<file path="src/rtl/sipo_deserializer.sv">
// Serial-in parallel-out receive stage: gathers n serial bits into a word and
// hands it to a consumer over a valid/ready handshake, flagging dropped words.
module sipo_deserializer #(
  parameter int n         = 4,
  parameter bit MSB_FIRST = 1'b1
) (
  input  logic                  clk,
  input  logic                  rst,
  input  logic                  sin_valid,
  input  logic                  serial_in,
  input  logic                  clear,
  output logic [n-1:0]          parallel_out,
  output logic                  out_valid,
  input  logic                  out_ready,
  output logic                  overrun,
  input  logic                  overrun_clr,
  output logic [$clog2(n):0]    bit_cnt
);

  localparam int              CW   = $clog2(n) + 1;
  localparam logic [CW-1:0]   LAST = CW'(n - 1);

  typedef enum logic {
    EMPTY,
    FULL
  } state_e;

  state_e          state_q;
  logic [n-1:0]    shift_q, shift_d;
  logic [CW-1:0]   cnt_q, cnt_d;
  logic [n-1:0]    word_q;
  logic            valid_q;
  logic            overrun_q;
  logic            shift_en;
  logic            complete;
  logic            accept;

  // Next shift-register contents; shift_d already includes the current bit,
  // so on completion it is exactly the word to publish.
  always_comb begin
    shift_d  = shift_q;
    cnt_d    = cnt_q;
    shift_en = sin_valid & ~clear;
    complete = shift_en && (cnt_q == LAST);
    accept   = valid_q & out_ready;
    if (clear) begin
      shift_d = '0;
      cnt_d   = '0;
    end else if (sin_valid) begin
      shift_d = MSB_FIRST ? {shift_q[n-2:0], serial_in}
                          : {serial_in, shift_q[n-1:1]};
      cnt_d   = complete ? '0 : cnt_q + 1'b1;
    end
  end

  always_ff @(posedge clk) begin
    if (!rst) begin
      state_q   <= EMPTY;
      shift_q   <= '0;
      cnt_q     <= '0;
      word_q    <= '0;
      valid_q   <= 1'b0;
      overrun_q <= 1'b0;
    end else begin
      shift_q <= shift_d;
      cnt_q   <= cnt_d;
      // A fresh overrun below overrides a clear request on the same edge.
      if (overrun_clr) begin
        overrun_q <= 1'b0;
      end
      case (state_q)
        EMPTY: begin
          if (complete) begin
            word_q  <= shift_d;
            valid_q <= 1'b1;
            state_q <= FULL;
          end
        end
        FULL: begin
          if (complete && accept) begin
            word_q  <= shift_d;
          end else if (complete) begin
            overrun_q <= 1'b1;
          end else if (accept) begin
            valid_q <= 1'b0;
            state_q <= EMPTY;
          end
        end
      endcase
    end
  end

  assign parallel_out = word_q;
  assign out_valid    = valid_q;
  assign overrun      = overrun_q;
  assign bit_cnt      = cnt_q;

endmodule

</file>
<file path="config.mk">
export PLATFORM = ihp-sg13g2
export DESIGN_NAME = sipo_deserializer
export DESIGN_NICKNAME = d
export VERILOG_FILES = /design/src/rtl/sipo_deserializer.sv
export SDC_FILE = /design/constraint.sdc
export NUM_CORES = 1
export LEC_CHECK = 0
export BUFFER_PORTS_ARGS = -buffer_cell sg13g2_buf_2
export CORE_AREA = 24 24 87 90
export DETAILED_ROUTE_END_ITERATION = 8
export DIE_AREA = 0 0 111 114
export GPL_ROUTABILITY_DRIVEN = 0
export HOLD_SLACK_MARGIN = 0.12
export SYNTH_ARGS = -nofsm -noshare
export SYNTH_HDL_FRONTEND = slang
export SYNTH_SLANG_ARGS = --single-unit
</file>
<file path="constraint.sdc">
create_clock -name clk -period 1 [get_ports clk]
set_input_delay 0.1 -clock clk [delete_from_list [all_inputs] [get_ports clk]]
set_output_delay 0.1 -clock clk [all_outputs]
set_load 0.02 [all_outputs]
</file>
==> results of run 1 <==
what timing repair did:
action | in CTS | in global routing
resized for setup | 0 | 3
endpoints found under the setup margin | 0 | 4
setup buffers | 0 | 3
hold buffers | 1 | 0
hold endpoints to repair | 2 | 0
logic make-up (layout without fill, tap and decap cells):
| logic type | Yosys count | after routing | synth area share |
|---|---|---|---|
| AND/OR/NAND/NOR | 23 | 23 | 0.186 |
| AO/OA/AOI/OAI | 9 | 9 | 0.0749 |
| multiplexers | 4 | 4 | 0.0651 |
| flip-flops | 14 | 14 | 0.616 |
| buffers and inverters | 5 | 29 | 0.0261 |
| other | 1 | 14 | 0.00651 |
| XOR/XNOR | 2 | 2 | 0.0261 |
per-layer routing:
layer   share of wire  vias up  GRT usage
Metal3           0.46        4     0.0367
Metal2           0.53      185     0.0532
Metal4         0.0065        0          0
Metal5              0        -          0
Metal1              -      261          -
sequential cells by signal, summed over array words and instances, names as in the netlist:
signal / count
bit_cnt: 3
out_valid: 1
shift_q: 4
state_q: 1
parallel_out: 4
overrun: 1
report_power, final:
| group | internal, mW | switching (mW) |
|---|---|---|
| combinational | 0.0193 | 0.0230 |
| clock | 0.0605 | 0.105 |
| sequential | 0.754 | 0.00134 |
Yosys cell counts (all sizes together):
cell type / instances
and2: 4
nand2b: 5
inv: 4
xnor2: 1
dfrbpq: 14
buf: 1
and3: 1
a22oi: 1
nand2: 6
mux2: 4
nand3: 1
nor3: 1
tiehi: 1
nor2: 3
xor2: 1
a21oi: 6
o21ai: 2
nor2b: 2
worst paths after layout:
check	start	endpoint	depth (start not counted)
worst min-delay path	serial_in	shift_q[0]$_SDFF_PN0_	3
worst max register to register	bit_cnt[1]$_SDFFE_PP0P_	parallel_out[1]$_SDFFE_PN0P_	4
worst max-delay path	bit_cnt[1]$_SDFFE_PP0P_	parallel_out[1]$_SDFFE_PN0P_	4
worst min register to register	out_valid$_SDFFE_PN0P_	out_valid$_SDFFE_PN0P_	2
cells in the final DEF, fill, tap and decap left out, drive strengths merged:
| cell | count |
|---|---|
| buf | 24 |
| tiehi | 14 |
| dfrbpq | 14 |
| nand2 | 6 |
| a21oi | 6 |
| nand2b | 5 |
| and2 | 4 |
| inv | 4 |
| mux2 | 4 |
| nor2 | 3 |
| o21ai | 2 |
| nor2b | 2 |
| xnor2 | 1 |
| nand3 | 1 |
| nor3 | 1 |
| and3 | 1 |
| a22oi | 1 |
| xor2 | 1 |
| dlygate4sd3 | 1 |
metrics by stage:
stage          setup slack, ps  total power [mW]  TNS, ps  utilization
6_report                  67.0             0.964        0        0.377
5_1_grt                  -10.1             0.997    -18.7        0.377
4_1_cts                   46.8             0.971        0        0.369
3_5_place_dp              83.6             0.809        0        0.357
3_3_place_gp               109             0.809        0        0.357
2_1_floorplan            0.198             0.793        0            -
cell type report:
cell class | instances | area (sq um) | area share
timing repair buffer | 22 | 196 | 0.137
multi-input combinational | 38 | 397 | 0.277
sequential | 14 | 689 | 0.481
clock buffer | 3 | 27.2 | 0.0190
tie | 14 | 102 | 0.0709
inverter | 4 | 21.8 | 0.0152
critical path, stage by stage, from the launching register on:
cell      delay (ps)
dfrbpq_2         210
nand3_1          120
nor3_2           120
nor2b_2          180
mux2_1           190
==> flow_summary.ini, run 1 <==
[sta]
hold_ws_ps = 125
drv_fanout = 0
fin_crit_sh = 0.933
finalSetupViolCount = 0
worst_slew_pin_slew_ps = 149
slew_headroom = 0.941
hold_viol = 0
fmax_ghz = 1.07
finClkSkew_ps = 5.25
period_needed_ps = 933
drv_slew = 0
rsz0062_at_grt = true

[placed_design]
dpl.hpwl_mm = 1.51
place_area_sq_um = 1360
io_buffer_count = 15
dpl.cell_count = 88

[clocking]
cts_max_path_buffers = 2
cts_made_buffers = 3
h-tree-depth = 1
cts_root_buffer = buf_2
clock_sinks = 14
clk_pin_slew_ps = 80
cts_tree = built
clk_latency_ps = 170

[routing]
metal3_length_um = 842
route.metal4.wl_um = 12
totalWireLength_mm = 1.84
wl_per_cell_um = 19.3
first_pass_iters = 2
drtAntennaViolNets = 0
num_vias = 450
drc = 0
avgViaCountPerCell = 4.74
first_iter_violations = 37
wl_metal2_um = 980

[synthesis]
synth_top_area_frac = 0.616
synth_cells = 58
synth.distinct_cells = 19
netlist_area_sq_um = 1110
synth_top_area_cell = dfrbpq_1
syn_avg_cell_area_sq_um = 19.2
ys_warn_count = 1
synth-seq-cells = 14
yosysSeqAreaShare = 0.616
synth.area.top_cells = dfrbpq_1 62%, mux2_1 6.5%, a21oi_1 4.9%

[critical_path]
endpoint_kind = flop
worstSetupStartpointType = flop
r2r_setup_slack_ps = 70
critPathArrivalTime_ps = 990
path_max_fanout = 4
worstPathRequired_ps = 1060
worstSetupPathType = flop to flop

[grt]
grt_pass1_vias = 471
grt_usage = 0.0219
grt_antenna_before_repair = 0
gr-total-overflow = 0
grt_first_pass_wirelength_mm = 2.97
grt_max_degree = 9

[layout]
final_area_sq_um = 1430
drive_above_1_share = 0.242
area_growth_pct = 28.7
finalNonFillerCells = 95
n_fill_cell = 247
antenna_cells = 0
nets = 104

[floorplan]
nWellTaps = 0
fp.dieW_um = 111
num_rows = 16
start_util = 0.293
fp.dieH_um = 114
ios = 16
die_area_sq_um = 12700
coreArea_sq_um = 3800

[hold_path]
worstHoldPathType = input pin to flop

[flow_run]
cap_violations = 0

[pwr]
p_leak_nw = 153
peakVddDrop_uv = 3880
powerDensity_nw_per_um2 = 673

[run_status]
outcome = complete, no violations
(Power assumes the default switching activity.)
==> run 2: changes to the inputs <==
--- a/config.mk
+++ b/config.mk
@@ -7,10 +7,12 @@
 export LEC_CHECK = 0
 export BUFFER_PORTS_ARGS = -buffer_cell sg13g2_buf_2
 export CORE_AREA = 24 24 87 90
+export CTS_BUF_LIST = sg13g2_buf_8
 export DETAILED_ROUTE_END_ITERATION = 8
 export DIE_AREA = 0 0 111 114
 export GPL_ROUTABILITY_DRIVEN = 0
 export HOLD_SLACK_MARGIN = 0.12
+export PLACE_DENSITY = 0.51
 export SYNTH_ARGS = -nofsm -noshare
 export SYNTH_HDL_FRONTEND = slang
 export SYNTH_SLANG_ARGS = --single-unit
==> run 2 against run 1 <==
First-iteration DRC count shrank 65%. Clock power is 110% higher. Register-to-register slack improved by 20 ps. Sequential share of layout area decreased by 0.13 points. Flip-flop and latch count did not move. Utilization fell by 0.095 points. Clock skew decreased by 3.9 ps. Power rose by 19%. Critical path type unchanged. Largest power group unchanged.
==> flow_summary.ini, run 2 (same netlist as run 1, synthesis figures left out) <==
[run_status]
outcome = complete, no violations

[pwr]
p_total_mw = 1.15
peakVddDrop_uv = 2370
p_int_mw = 1.00
clockPowerShare = 0.301
p_switching_mw = 0.148
p_leak_nw = 152
switching_share = 0.129
combPwrFrac = 0.033
powerDensity_nw_per_um2 = 803
seqPwrFrac = 0.666

[routing]
first_iter_violations = 13
first_pass_iters = 3
drc = 0
num_vias = 434
wl_per_cell_um = 19.6
totalWireLength_mm = 1.78
drtAntennaViolNets = 0
avgViaCountPerCell = 4.77

[clocking]
clk_pin_slew_ps = 30
h-tree-depth = 1
cts_setup_buffers = 0
cts_made_buffers = 3
cts_resized = 0
clock_sinks = 14
clk_latency_ps = 130
cts_root_buffer = buf_8
cts_max_path_buffers = 2
hold_buffers = 0
cts_tree = built

[floorplan]
die_area_sq_um = 12700
fp.dieH_um = 114
nWellTaps = 0
coreArea_sq_um = 3800
start_util = 0.293
ios = 16
num_rows = 16
fp.dieW_um = 111

[critical_path]
endpoint_kind = flop
r2r_setup_slack_ps = 90
path_max_fanout = 4
worstSetupStartpointType = flop
critPathArrivalTime_ps = 920
worstPathRequired_ps = 1010
worstSetupPathType = flop to flop

[layout]
final_cell_mix = 15 x buf_2, 14 x dfrbpq_1, 14 x tiehi
final_common_cell = buf_2
drive_above_1_share = 0.220
antenna_cells = 0
finalNonFillerCells = 91
area_growth_pct = 28.3
final_area_sq_um = 1430
fin_util = 0.376
nets = 100

[placed_design]
pre_cts_ws_ps = 75.5
io_buffer_count = 15
dpl.cell_count = 88
place_area_sq_um = 1360
dpl.hpwl_mm = 1.48

[grt]
grt_pass1_vias = 463
gr-total-overflow = 0
grt_first_pass_wirelength_mm = 2.82
grt_max_degree = 9
grt_antenna_before_repair = 0
grt_usage = 0.0211

[sta]
postLayoutSetupSlackWorst_ps = 89.0
slew_headroom = 0.928
rsz0062_at_grt = false
worst_slew_pin_slew_ps = 181
finalSetupViolCount = 0
drv_slew = 0
fin_setup_tns_ps = 0
hold_ws_ps = 177
fmax_ghz = 1.10
hold_viol = 0
finClkSkew_ps = 1.36
drv_fanout = 0
period_needed_ps = 911
fin_crit_sh = 0.911

[hold_path]
worstHoldPathType = input pin to flop

[flow_run]
cap_violations = 0
[run 2: changes by cell type in the layout (fill, tap and decap cells not counted), sizes merged]
cell and change:
dlygate4sd3 -1, buf -3
[run 2: routing by layer]
layer	vias to the layer above	global-route usage	routed length (um)
Metal5	-	0	0
Metal4	0	0	0
Metal3	0	0.0347	816
Metal2	181	0.0521	965
Metal1	253	-	-
[run 2: power groups by stage]
| stage | registers (mW) | logic (mW) | clock network, mW |
|---|---|---|---|
| after floorplan | 0.773 | 0.0195 | 0 |
| after global routing | 0.764 | 0.0440 | 0.379 |
| after global placement | 0.771 | 0.0381 | 0 |
| final | 0.764 | 0.0384 | 0.346 |
| after detailed placement | 0.772 | 0.0381 | 0 |
| after CTS | 0.764 | 0.0384 | 0.355 |
[run 2: cell type report]
type / instances / area (sq um)
Clock buffer: 3 / 70.8
Fill cell: 254 / 2370
Inverter: 4 / 21.8
Multi-Input combinational cell: 38 / 392
Sequential cell: 14 / 686
Tie cell: 14 / 102
Timing Repair Buffer: 18 / 158
[run 2: worst max-delay path, cell delays in order, from the launching register on]
cell      delay (ps)
dfrbpq_1         200
nand3_1          120
nor3_2           100
nor2b_2          190
mux2_1           190
[run 2: path summary, 6_finish.rpt]
path | start | to | depth (start not counted)
hold reg to reg | out_valid$_SDFFE_PN0P_ | out_valid$_SDFFE_PN0P_ | 2
setup / recovery | bit_cnt[1]$_SDFFE_PP0P_ | parallel_out[1]$_SDFFE_PN0P_ | 4
hold / removal | serial_in | shift_q[0]$_SDFF_PN0_ | 3
setup reg to reg | bit_cnt[1]$_SDFFE_PP0P_ | parallel_out[1]$_SDFFE_PN0P_ | 4
==> run 3: changes to the inputs <==
--- a/config.mk
+++ b/config.mk
@@ -5,6 +5,7 @@
 export SDC_FILE = /design/constraint.sdc
 export NUM_CORES = 1
 export LEC_CHECK = 0
+export ABC_AREA = 1
 export BUFFER_PORTS_ARGS = -buffer_cell sg13g2_buf_2
 export CORE_AREA = 24 24 87 90
 export CTS_BUF_LIST = sg13g2_buf_8
@@ -12,7 +13,7 @@
 export DIE_AREA = 0 0 111 114
 export GPL_ROUTABILITY_DRIVEN = 0
 export HOLD_SLACK_MARGIN = 0.12
-export PLACE_DENSITY = 0.51
+export PLACE_DENSITY = 0.53
 export SYNTH_ARGS = -nofsm -noshare
 export SYNTH_HDL_FRONTEND = slang
 export SYNTH_SLANG_ARGS = --single-unit
==> run 3 against run 2 <==
Flip-flop and latch count did not move. Synthesized cell count rose by 36%. Design area rose by 4.7%. Die area did not move. Area after synthesis rose by 7.3%. Critical path type unchanged. Largest power group unchanged.
==> flow_summary.ini, run 3 <==
[routing]
wl_per_cell_um = 17.4
num_vias = 489
avgViaCountPerCell = 4.45
totalWireLength_mm = 1.92
first_iter_violations = 26
drtAntennaViolNets = 0
first_pass_iters = 3
drc = 0

[sta]
worst_slew_pin_slew_ps = 175
finalSetupViolCount = 0
fmax_ghz = 1.20
postLayoutSetupSlackWorst_ps = 165
finClkSkew_ps = 0.398
hold_viol = 0
hold_ws_ps = 154
slew_headroom = 0.930
drv_slew = 0
period_needed_ps = 835
rsz0062_at_grt = false
fin_crit_sh = 0.835
fin_setup_tns_ps = 0
drv_fanout = 0

[critical_path]
path_max_fanout = 4
cpMaxStageDelayCell = dfrbpq_1
worstSetupPathType = flop to flop
worstPathRequired_ps = 1010
max_stage_delay_ps = 210
cp_top_family = simple AND/OR/NAND/NOR gates
r2r_setup_slack_ps = 160
endpoint_kind = flop
path_buf_inv = 0
critPathArrivalTime_ps = 840
crit_top_cell = nand2_1
cp_cell_sequence = nand2_2, nor2_2, nand3_1, nand2_1, nand2_1, nor2b_1
worstSetupStartpointType = flop

[floorplan]
die_area_sq_um = 12700
fp.dieW_um = 111
nWellTaps = 0
num_rows = 16
coreArea_sq_um = 3800
start_util = 0.314
ios = 16
fp.dieH_um = 114

[clocking]
cts_root_buffer = buf_8
h-tree-depth = 1
clk_pin_slew_ps = 30
clock_sinks = 14
cts_max_path_buffers = 2
cts_resized = 0
cts_tree = built
cts_setup_buffers = 0
cts_made_buffers = 3
clk_latency_ps = 130
hold_buffers = 0

[synthesis]
synth.area.top_cells = dfrbpq_1 57%, nand2_1 9.7%, inv_1 5.9%
synth-seq-cells = 14
synth_most_common_cell = nand2_1
ys_warn_count = 1
ys.flop_type = dfrbpq_1
synth_top_area_frac = 0.574
synth_cells = 79
synth.distinct_cells = 14
synth_top_area_cell = dfrbpq_1
syn_avg_cell_area_sq_um = 15.1
synth_commonest_cells = 16 x nand2_1, 14 x dfrbpq_1, 13 x inv_1
netlist_area_sq_um = 1200
yosysSeqAreaShare = 0.574

[layout]
antenna_cells = 0
final_common_cell = nand2_1
nets = 119
n_fill_cell = 256
final_cell_mix = 16 x nand2_1, 15 x buf_2, 14 x dfrbpq_1, 14 x tiehi, 13 x inv_1
area_growth_pct = 25.2
drive_above_1_share = 0.200

[grt]
grt_first_pass_wirelength_mm = 3.19
grt_max_degree = 9
grt_usage = 0.0235
gr-total-overflow = 0
grt_antenna_before_repair = 0
grt_pass1_vias = 544

[run_status]
outcome = complete, no violations

[hold_path]
worstHoldPathType = input pin to flop

[pwr]
powerDensity_nw_per_um2 = 773
peakVddDrop_uv = 3470
p_leak_nw = 147

[placed_design]
pre_cts_ws_ps = 160
io_buffer_count = 15
dpl.hpwl_mm = 1.61

[flow_run]
cap_violations = 0
run 3: changes by cell type after synthesis, sizes merged, moves of 2 or more:
cell | previous run | this run
nand2 | 6 | 18
inv | 4 | 13
nor2 | 3 | 10
and2 | 4 | 0
mux2 | 4 | 0
nor2b | 2 | 5
nand2b | 5 | 3
o21ai | 2 | 4
run 3: logic make-up after synthesis:
| group | synth area share |
|---|---|
| simple gates | 0.278 |
| flops | 0.574 |
| buf+inv | 0.0592 |
| compound gates | 0.0835 |
| other cells | 0.00607 |
run 3: where the power goes:
group | internal [mW] | switching, mW
registers | 0.768 | 0.00237
clock network | 0.221 | 0.121
logic | 0.0157 | 0.0283
run 3: metal layers:
layer	share of wire	global-route usage	routed length (um)
Metal2	0.60	0.0621	1160
Metal3	0.40	0.0355	760
Metal4	0	0	0
Metal5	0	0	0
run 3: cell type report:
cell class / count / area (sq um) / area share
clock buffer: 3 / 70.8 / 0.0473
inverter: 13 / 70.8 / 0.0473
multi-input combinational: 51 / 432 / 0.288
tie: 14 / 102 / 0.0679
sequential: 14 / 686 / 0.458
timing repair buffer: 15 / 136 / 0.0909
run 3: final timing paths:
path                            depth (start not counted)                      endpoint                    start
worst max-delay path                                    6  parallel_out[0]$_SDFFE_PN0P_  bit_cnt[0]$_SDFFE_PP0P_
worst min-delay path                                    2       bit_cnt[0]$_SDFFE_PP0P_                    clear
worst max register to register                          6  parallel_out[0]$_SDFFE_PN0P_  bit_cnt[0]$_SDFFE_PP0P_
worst min register to register                          1       bit_cnt[2]$_SDFFE_PP0P_  bit_cnt[2]$_SDFFE_PP0P_
run 3: stage by stage:
stage | instance area (sq um) | power [mW] | util | cells
after detailed placement | 1430 | 0.822 | 0.375 | 107
after CTS | 1500 | 1.17 | 0.394 | 110
after floorplan | 1290 | 0.802 | - | 92
final | 1500 | 1.16 | 0.394 | 110
after global placement | 1430 | 0.822 | 0.375 | 107
after global routing | 1500 | 1.20 | 0.394 | 110
